### src/rtl/uart_rx_sipo.sv
// UART receive deserializer: start, 8 data bits LSB first, parity, stop.
// Bit timing runs on an oversampling enable; each frame is reported with a one-cycle valid.
module uart_rx_sipo #(
    parameter int OVERSAMPLE = 16,
    parameter bit PARITY_ODD = 1'b0
) (
    input  logic       reg_clk,
    input  logic       reg_rst,
    input  logic       sample_tick,
    input  logic       serial_in,
    output logic [7:0] p_data_out,
    output logic       data_valid,
    output logic       parity_err,
    output logic       frame_err,
    output logic       rx_busy,
    output logic [2:0] dbg_state
);

    localparam int CW = $clog2(OVERSAMPLE);
    localparam logic [CW-1:0] HALF_M1 = CW'(OVERSAMPLE / 2 - 1);
    localparam logic [CW-1:0] FULL_M1 = CW'(OVERSAMPLE - 1);

    typedef enum logic [2:0] {
        IDLE       = 3'd0,
        START      = 3'd1,
        DATA       = 3'd2,
        PARITY     = 3'd3,
        STOP       = 3'd4,
        BREAK_WAIT = 3'd5
    } state_t;

    state_t          state;
    logic [1:0]      sync;
    logic            rx_s;
    logic [CW-1:0]   cnt;
    logic [2:0]      bit_idx;
    logic [7:0]      shift_reg;
    logic            par_bit;

    assign rx_s      = sync[1];
    assign dbg_state = state;

    // Two-flop synchronizer; resets to the idle (high) line level.
    always_ff @(posedge reg_clk or posedge reg_rst) begin
        if (reg_rst) sync <= 2'b11;
        else         sync <= {sync[0], serial_in};
    end

    always_ff @(posedge reg_clk or posedge reg_rst) begin
        if (reg_rst) begin
            state      <= IDLE;
            cnt        <= '0;
            bit_idx    <= 3'd0;
            shift_reg  <= 8'h00;
            par_bit    <= 1'b0;
            p_data_out <= 8'h00;
            data_valid <= 1'b0;
            parity_err <= 1'b0;
            frame_err  <= 1'b0;
            rx_busy    <= 1'b0;
        end else begin
            data_valid <= 1'b0;
            if (sample_tick) begin
                case (state)
                    IDLE: begin
                        if (!rx_s) begin
                            state   <= START;
                            cnt     <= '0;
                            rx_busy <= 1'b1;
                        end
                    end
                    START: begin
                        if (cnt == HALF_M1) begin
                            cnt <= '0;
                            if (rx_s) begin
                                state   <= IDLE;
                                rx_busy <= 1'b0;
                            end else begin
                                state   <= DATA;
                                bit_idx <= 3'd0;
                            end
                        end else begin
                            cnt <= cnt + 1'b1;
                        end
                    end
                    DATA: begin
                        if (cnt == FULL_M1) begin
                            cnt       <= '0;
                            shift_reg <= {rx_s, shift_reg[7:1]};
                            bit_idx   <= bit_idx + 3'd1;
                            if (bit_idx == 3'd7) state <= PARITY;
                        end else begin
                            cnt <= cnt + 1'b1;
                        end
                    end
                    PARITY: begin
                        if (cnt == FULL_M1) begin
                            cnt     <= '0;
                            par_bit <= rx_s;
                            state   <= STOP;
                        end else begin
                            cnt <= cnt + 1'b1;
                        end
                    end
                    STOP: begin
                        if (cnt == FULL_M1) begin
                            cnt        <= '0;
                            p_data_out <= shift_reg;
                            parity_err <= par_bit ^ ((^shift_reg) ^ PARITY_ODD);
                            frame_err  <= ~rx_s;
                            data_valid <= 1'b1;
                            if (rx_s) begin
                                state   <= IDLE;
                                rx_busy <= 1'b0;
                            end else begin
                                state <= BREAK_WAIT;
                            end
                        end else begin
                            cnt <= cnt + 1'b1;
                        end
                    end
                    BREAK_WAIT: begin
                        // A held-low line must not be mistaken for new start bits.
                        if (rx_s) begin
                            state   <= IDLE;
                            cnt     <= '0;
                            rx_busy <= 1'b0;
                        end
                    end
                    default: begin
                        state   <= IDLE;
                        cnt     <= '0;
                        rx_busy <= 1'b0;
                    end
                endcase
            end
        end
    end

endmodule

### config.mk
export PLATFORM = asap7
export DESIGN_NAME = uart_rx_sipo
export DESIGN_NICKNAME = d
export VERILOG_FILES = /design/src/rtl/uart_rx_sipo.sv
export SDC_FILE = /design/constraint.sdc
export NUM_CORES = 1
export LEC_CHECK = 0
export BUFFER_PORTS_ARGS = -buffer_cell BUFx4_ASAP7_75t_R
export CORE_ASPECT_RATIO = 1.1
export CORE_MARGIN = 1.5
export CORE_UTILIZATION = 55
export CORNER = BC
export CTS_CLUSTER_DIAMETER = 40
export DETAILED_ROUTE_END_ITERATION = 10
export GPL_TIMING_DRIVEN = 0
export HOLD_SLACK_MARGIN = 3.0
export PLACE_DENSITY = 0.76
export SYNTH_ARGS = -nofsm -noshare
export SYNTH_HDL_FRONTEND = slang
export SYNTH_SLANG_ARGS = --single-unit
export TNS_END_PERCENT = 5
### constraint.sdc
# times in ps, capacitances in fF
create_clock -name reg_clk -period 560 [get_ports reg_clk]
set_clock_uncertainty 15 [all_clocks]
set_input_delay 28 -clock reg_clk [delete_from_list [all_inputs] [get_ports reg_clk]]
set_output_delay 28 -clock reg_clk [all_outputs]
set_load 5 [all_outputs]
==> results_dict.tcl, run 1 <==
set metrics [dict create \
    fin_nets 245 \
    cellLeakagePower_uw 0.0167 \
    max_slew.worst_pin.slew_ps 213 \
    cp-end-kind "flop" \
    setup_viol 0 \
    cp.required_ps 568 \
    port_buffers 17 \
    ys_ff_latch 33 \
    drt-vias-per-instance 6.05 \
    grt_pass1_vias 1676 \
    slew_headroom_pct 33.4 \
    yosys.area_share.adder_pct 0 \
    rsz0062_at_grt "false" \
    powerDensity_mw_per_mm2 8160 \
    cts_root_buf "BUFx2" \
    grt_overflow 0 \
    synthArstFlopShare_pct 100 \
    crit_slowest_cell "DFFASRHQNx1" \
    die_w_um 9.61 \
    worst-path-buf-inv 2 \
    synth_comb_area_leader "simple AND/OR/NAND/NOR gates" \
    wl_um 431 \
    synth_compound_area_share_pct 17.7 \
    core_area_um2 46.2 \
    io_pins 19 \
    cp-start-kind "flop" \
    synth_warnings 1 \
    path_cells "OR3x1 -> OR3x1 -> OR3x2 -> INVx5 -> BUFx12f -> OA21x2" \
    routabilityCongestion 0.534 \
    drcViolationCount 0 \
    crit_family "simple AND/OR/NAND/NOR gates" \
    syn_to_final_growth_pct 20.8 \
    r2r_slack_ps 324 \
    hold_viol_final 0 \
    core.rowCount 26 \
    yosysUniqueCellTypes 27 \
    grt_max_degree 34 \
    criticalPathCategory "reg2reg" \
    max_stage_delay_ps 58 \
    cpMostUsedCell "OR3x1" \
    period_share_pct 42.1 \
    dieArea_um2 98.6 \
    synthSimpleGateAreaFrac_pct 20.6 \
    drv_cap 0 \
    cts.clk_slew.worst_paths_ps 21 \
    wl_per_cell_um 1.47 \
    cts_buffers 5 \
    cp.arrival_ps 244 \
    synth-main-ff-cell "DFFASRHQNx1" \
    cts_buffer_depth 2 \
    drtIter0Drc 27 \
    fmaxAchievable_mhz 4240 \
    die_h_um 10.3 \
    synth_cells 182 \
    cts_num_sinks 33 \
    place_hpwl_um 315 \
    path_max_fanout 10 \
    slew_violations 0 \
    synth_area_per_cell_um2 0.145 \
    vias 1774 \
    start_util_pct 57.1 \
    synth.cell_area_um2 26.4 \
    ir_drop_mv 1.70 \
    grt_usage_pct 5.68 \
    power_uw 260 \
    post-route-min-period_ps 236 \
    diodes 0 \
    clock_latency_ps 37 \
    drt-pass1-iter-count 3 \
    timing.hold.worst.class "in2reg" \
    htree_levels 2 \
    ant_nets 0 \
    synth-xor-area-share_pct 6.07 \
    status "finished clean" \
    drive_gt1_share_pct 31.5 \
    grt_pass1_wl_um 737 \
    cts_tree "done" \
    seq_area_frac_synth_pct 47.4 \
    setup_tns_ps 0 \
]
## path summary, 6_finish.rpt
kind	start	to	cells after the start
worst min register to register	sync[0]$_DFF_PP1_	sync[1]$_DFF_PP1_	1
worst max register to register	cnt[1]$_DFFE_PP0P_	p_data_out[7]$_DFFE_PP0P_	6
max in group asynchronous	reg_rst	sync[1]$_DFF_PP1_	2
worst min-delay path	sample_tick	cnt[0]$_DFFE_PP0P_	4
worst max-delay path	cnt[1]$_DFFE_PP0P_	p_data_out[7]$_DFFE_PP0P_	6
min in group asynchronous	reg_rst	frame_err$_DFFE_PP0P_	2
## synthesized netlist by cell type (all sizes together) (8+ instances only)
cell / count / area [µm²]
DFFASRHQN: 33 / 12.5
INV: 28 / 1.30
OA21: 17 / 1.74
NAND2: 16 / 1.40
AOI21: 9 / 1.05
OR3: 9 / 0.802
XNOR2: 9 / 1.44
AND2: 8 / 0.700
AND4: 8 / 0.816
AO21: 8 / 0.700
BUF: 8 / 0.846
OAI21: 8 / 0.933
## layout by cell type, fill, tap and decap left out, drive strengths merged
master and n:
BUF 35, OR2 2, AO21 8, AND4 8
DFFASRHQN 33, AND3 6, TIEHI 33, XOR2 1
XNOR2 9, AND5 2, NAND2 16, OAI21 8
OA21 17, OR4 2, NOR3 2, OR3 9
NOR2 3, INV 28, AO22 1, OA211 1
AOI21 9, AND2 8
## routing by layer
metal / global-route usage [%] / vias to the layer above / routed length [µm]
M6: 0 / 0 / 0
M5: 1.66 / 0 / 10
M2: 11.6 / 969 / 155
M3: 12.0 / 113 / 229
M4: 2.24 / 11 / 36
M7: 0 / - / 0
M1: - / 681 / -
## cell type report
class | instances | area, µm²
well taps | 52 | 1.52
clock buffers | 7 | 0.612
tie cells | 33 | 1.44
plain buffers | 8 | 0.846
repair buffers | 20 | 1.95
inverters | 28 | 1.30
fillers | 255 | 14.4
flip-flops and latches | 33 | 12.5
multi-input cells | 112 | 11.7
## power by group
group | internal [µW] | leakage, µW | switching, µW
sequential | 84.4 | 0.00389 | 8.78
clock | 22.3 | 0.000413 | 28.0
combinational | 49.5 | 0.0124 | 67.0
## through the flow
stage                     cell area [µm²]  hold WS (ps)  instances  setup slack [ps]  util, %
after floorplan                      27.8          3.03        214               344        -
after global placement               31.1          15.8        283               332     67.2
after detailed placement             31.1          16.6        283               331     67.2
after CTS                            31.9          3.29        293               327     68.9
after global routing                 31.9          4.62        293               321     68.9
final                                31.9          5.29        293               324     68.9
## cells by family after synthesis
group / after synthesis
flops: 33
xor+xnor: 10
compound gates: 44
buf+inv: 36
simple gates: 58
other cells: 1
## repair_timing
action                                  in CTS  in global routing
resized for setup                            0                  0
setup buffers                                0                  0
hold endpoints to repair                     1                  0
hold buffers                                 3                  0
endpoints found under the setup margin       0                  0
## worst reg2reg max path: stages, from the launching register on
cell and delay (ps):
DFFASRHQNx1 58, OR3x1 32, OR3x1 30, OR3x2 36, INVx5 15, BUFx12f 20
OA21x2 16
Power figures use the tool's default switching activity.
==> inputs of run 2 (changes only) <==
==> constraint.sdc (replaced) <==
# times in ps, capacitances in fF
create_clock -name reg_clk -period 247 [get_ports reg_clk]
set_clock_uncertainty 15 [all_clocks]
set_input_delay 12.35 -clock reg_clk [delete_from_list [all_inputs] [get_ports reg_clk]]
set_output_delay 12.35 -clock reg_clk [all_outputs]
set_load 5 [all_outputs]
==> results_dict.tcl, run 2 (same netlist as run 1, synthesis figures left out) <==
set metrics [dict create \
    status "finished clean" \
    cp.required_ps 255 \
    cellLeakagePower_uw 0.0168 \
    max_stage_delay_ps 58 \
    io_pins 19 \
    layout_setup_ws_ps 11.4 \
    path_cells "OR3x1 -> OR3x1 -> OR3x2 -> INVx5 -> BUFx12f -> OA21x2" \
    worst-path-buf-inv 2 \
    placed_cells 283 \
    die_w_um 9.61 \
    cpMostUsedCell "OR3x1" \
    cp.arrival_ps 244 \
    seq_area_um2 12.5 \
    fin_nets 248 \
    diodes 0 \
    dieArea_um2 98.6 \
    multi_input_area_um2 11.7 \
    ir_drop_mv 3.86 \
    path_max_fanout 10 \
    rsz0062_at_grt "false" \
    grt_overflow 0 \
    cts_buffer_depth 2 \
    period_share_pct 95.4 \
    htree_levels 2 \
    powerDensity_mw_per_mm2 18400 \
    wl_um 442 \
    syn_to_final_growth_pct 21.6 \
    drt-pass1-iter-count 3 \
    final_cell_count_no_fill 296 \
    crit_family "simple AND/OR/NAND/NOR gates" \
    fmaxAchievable_mhz 4240 \
    timing.hold.worst.class "in2reg" \
    cts_root_buf "BUFx2" \
    grt_pass1_wl_um 752 \
    vias 1815 \
    wl_per_cell_um 1.49 \
    setup_tns_ps 0 \
    drive_gt1_share_pct 32.4 \
    wl_m3_um 236 \
    post-route-min-period_ps 236 \
    drt-vias-per-instance 6.13 \
    place_hpwl_um 315 \
    cp-start-kind "flop" \
    routabilityCongestion 0.534 \
    final_cell_mix "DFFASRHQNx1 (33), TIEHIx1 (33), INVx1 (26), BUFx2 (18)" \
    wl_m2_um 160 \
    design_area_um2 32.1 \
    clock_latency_ps 37 \
    place_ws_ps 18.0 \
    drcViolationCount 0 \
    cts_tree "done" \
    drv_cap 0 \
    m4_length_um 35 \
    holdBufCountCts 6 \
    slew_violations 0 \
    cts_buffers 5 \
    slew_headroom_pct 33.3 \
    grt_usage_pct 5.79 \
    max_slew.worst_pin.slew_ps 214 \
    cts.clk_slew.worst_paths_ps 22 \
    whs_ps 5.95 \
    drtIter0Drc 29 \
    port_buffers 17 \
    nFillCells 256 \
    core_area_um2 46.2 \
    crit_slowest_cell "DFFASRHQNx1" \
    start_util_pct 57.1 \
    grt_max_degree 34 \
    cts_setup_buffers 0 \
    hold_viol_final 0 \
    core.rowCount 26 \
    grt_pass1_vias 1705 \
    cts_num_sinks 33 \
    die_h_um 10.3 \
    dpl_cell_area_um2 31.1 \
    setup_viol 0 \
    ctsResizeCount 0 \
    cp-end-kind "flop" \
    ant_nets 0 \
    criticalPathCategory "reg2reg" \
]
[run 2: changes by cell type in the layout (fill, tap and decap cells not counted)]
cell,change
BUFx2,+3
[run 2: worst paths after layout]
kind | cells after the start | endpoint | slack, ps | startpoint
max | 6 | p_data_out[7]$_DFFE_PP0P_ | 11 | cnt[1]$_DFFE_PP0P_
min | 5 | dbg_state[1]$_DFFE_PP0P_ | 6 | sample_tick
max reg2reg | 6 | p_data_out[7]$_DFFE_PP0P_ | 11 | cnt[1]$_DFFE_PP0P_
min reg2reg | 1 | sync[1]$_DFF_PP1_ | 17 | sync[0]$_DFF_PP1_
max in group asynchronous | 2 | sync[1]$_DFF_PP1_ | 132 | reg_rst
min in group asynchronous | 2 | frame_err$_DFFE_PP0P_ | 17 | reg_rst
[run 2: metal layers]
layer / vias up / global-route usage [%] / part of all wire (%)
M7: - / 0 / 0
M6: 0 / 0 / 0
M5: 0 / 1.66 / 2.3
M4: 12 / 2.24 / 7.9
M3: 109 / 12.5 / 53
M2: 1007 / 11.6 / 36
M1: 687 / - / -
[run 2: cell type report]
class                   count  area share (%)
multi-input cells         112            36.5
inverters                  28            4.04
flip-flops and latches     33            39.0
tie cells                  33            4.50
clock buffers               7            1.91
plain buffers               8            2.63
well taps                  52            4.72
repair buffers             23            6.77
[run 2: worst min-delay path, stage by stage]
cell     delay (ps)
BUFx2            10
BUFx2            17
AND4x1           14
NAND2x1          10
AOI21x1           7
[run 2: per-stage QoR]
step	util (%)	total power, µW
finish	69.4	592
global placement	67.2	473
floorplan	-	433
CTS	69.4	592
detailed placement	67.2	477
global route	69.4	608
[run 2: power by group]
group | switching [µW] | internal, µW | total, µW
clock | 64.1 | 50.6 | 115
sequential | 20.1 | 191 | 211
combinational | 153 | 113 | 266
==> inputs of run 3 (changes only) <==
--- a/config.mk
+++ b/config.mk
@@ -6,15 +6,17 @@
 export NUM_CORES = 1
 export LEC_CHECK = 0
 export BUFFER_PORTS_ARGS = -buffer_cell BUFx4_ASAP7_75t_R
+export CELL_PAD_IN_SITES_DETAIL_PLACEMENT = 0
+export CELL_PAD_IN_SITES_GLOBAL_PLACEMENT = 2
 export CORE_ASPECT_RATIO = 1.1
 export CORE_MARGIN = 1.5
-export CORE_UTILIZATION = 55
+export CORE_UTILIZATION = 40
 export CORNER = BC
 export CTS_CLUSTER_DIAMETER = 40
 export DETAILED_ROUTE_END_ITERATION = 10
 export GPL_TIMING_DRIVEN = 0
 export HOLD_SLACK_MARGIN = 3.0
-export PLACE_DENSITY = 0.76
+export PLACE_DENSITY_LB_ADDON = 0.1
 export SYNTH_ARGS = -nofsm -noshare
 export SYNTH_HDL_FRONTEND = slang
 export SYNTH_SLANG_ARGS = --single-unit
==> results_dict.tcl, run 3 (same netlist as run 1, synthesis figures left out) <==
set metrics [dict create \
    cts.clk_slew.worst_paths_ps 25 \
    nFillCells 365 \
    drcViolationCount 0 \
    syn_to_final_growth_pct 24.1 \
    grt_usage_pct 5.01 \
    period_share_pct 94.8 \
    drt-pass1-iter-count 2 \
    clock_latency_ps 38 \
    drtIter0Drc 9 \
    p_sw_share_pct 38.8 \
    whs_ps 9.08 \
    wl_per_cell_um 1.53 \
    start_util_pct 40.9 \
    wl_um 471 \
    htree_levels 2 \
    slew_violations 0 \
    seq_area_um2 12.5 \
    crit_slowest_cell "DFFASRHQNx1" \
    criticalPathCategory "reg2reg" \
    core.rowCount 31 \
    comb_power_share_pct 41.8 \
    grt_overflow 0 \
    grt_pass1_wl_um 804 \
    drt-vias-per-instance 5.81 \
    die_w_um 10.7 \
    max_slew.worst_pin.slew_ps 210 \
    power_frac_clock_pct 25.0 \
    post-route-min-period_ps 234 \
    drive_gt1_share_pct 32.9 \
    seq_power_share_pct 33.2 \
    status "finished clean" \
    fin_nets 249 \
    drv_cap 0 \
    final_cell_mix "DFFASRHQNx1 (33), TIEHIx1 (33), INVx1 (26), BUFx2 (18)" \
    cts_buffer_depth 2 \
    crit_family "simple AND/OR/NAND/NOR gates" \
    grt_pass1_vias 1730 \
    rsz0062_at_grt "false" \
    path_max_fanout 10 \
    max_stage_delay_ps 60 \
    routabilityCongestion 0.520 \
    worst-path-buf-inv 2 \
    cp.required_ps 257 \
    ctsResizeCount 0 \
    powerDensity_mw_per_mm2 19400 \
    diodes 0 \
    path_cells "OR3x1 -> OR3x1 -> OR3x2 -> INVx5 -> BUFx12f -> OA21x2" \
    place_hpwl_um 352 \
    ant_nets 0 \
    cpMostUsedCell "OR3x1" \
    timing.hold.worst.class "in2reg" \
    grt_max_degree 34 \
    cts_num_sinks 33 \
    cts_root_buf "BUFx2" \
    cts_buffers 5 \
    fmaxAchievable_mhz 4270 \
    vias 1788 \
    cp-start-kind "flop" \
    multi_input_area_um2 11.7 \
    die_h_um 11.5 \
    cp-end-kind "flop" \
    setup_viol 0 \
    setup_tns_ps 0 \
    cts_tree "done" \
    io_pins 19 \
    cp.arrival_ps 244 \
    cellLeakagePower_uw 0.0172 \
    power_switching_uw 247 \
    dieArea_um2 124 \
    hold_viol_final 0 \
    intPower_uw 389 \
    port_buffers 17 \
    ir_drop_mv 3.51 \
    slew_headroom_pct 34.4 \
    core_area_um2 64.6 \
]
-- run 3: changes by cell type in the layout (fill, tap and decap cells not counted) --
cell / before / now
BUFx12: 0 / 2
BUFx8: 1 / 0
INVx4: 0 / 1
-- run 3: timing repair --
action                    CTS  global route
hold buffers                7             0
setup buffers               0             0
hold endpoints to repair    8             0
-- run 3: routing by layer --
| metal | vias to the layer above | GRT usage [%] | wire length, µm |
|---|---|---|---|
| M6 | 0 | 0 | 0 |
| M4 | 10 | 2.00 | 33 |
| M2 | 1003 | 9.95 | 170 |
| M1 | 690 | - | - |
| M7 | - | 0 | 0 |
| M5 | 0 | 1.35 | 9 |
| M3 | 85 | 10.9 | 258 |
-- run 3: layout make-up --
class                   instances  area share (%)
flip-flops and latches         33            38.2
multi-input cells             112            35.7
repair buffers                 24            6.85
well taps                      62            5.52
tie cells                      33            4.40
inverters                      28            3.96
plain buffers                   8            2.58
clock buffers                   7            2.54
clock inverters                 1           0.267
-- run 3: worst register-to-register path: cells and delay by family, from the launching register on --
kind,cells,stage delay (ps)
buf+inv,2,33
flops,1,60
compound gates,1,16
simple gates,3,97
-- run 3: metrics by stage --
stage	power [µW]	std cells	cell area [µm²]	worst slack (ps)	utilization, %
2_1_floorplan	433	214	27.8	30.8	-
3_3_place_gp	478	293	31.3	20.1	48.5
3_5_place_dp	479	293	31.3	18.3	48.5
4_1_cts	637	308	32.8	13.6	50.7
5_1_grt	654	308	32.8	7.39	50.7
6_report	635	308	32.8	12.7	50.7
-- run 3: power by group through the flow --
stage,clock (µW),combinational (µW),sequential [µW]
6_report,159,266,211
3_5_place_dp,0,263,216
5_1_grt,165,277,213
3_3_place_gp,0,262,216
4_1_cts,160,266,211
2_1_floorplan,0,219,214
-- run 3: final timing paths --
check                              startpoint  slack (ps)  depth (start not counted)                    end
setup / recovery           cnt[1]$_DFFE_PP0P_          13                          6  frame_err$_DFFE_PP0P_
hold reg to reg             sync[0]$_DFF_PP1_          16                          1      sync[1]$_DFF_PP1_
setup reg to reg           cnt[1]$_DFFE_PP0P_          13                          6  frame_err$_DFFE_PP0P_
hold / removal                      serial_in           9                          5      sync[0]$_DFF_PP1_
max in group asynchronous             reg_rst         134                          2      sync[0]$_DFF_PP1_
min in group asynchronous             reg_rst          16                          2   data_valid$_DFF_PP0_
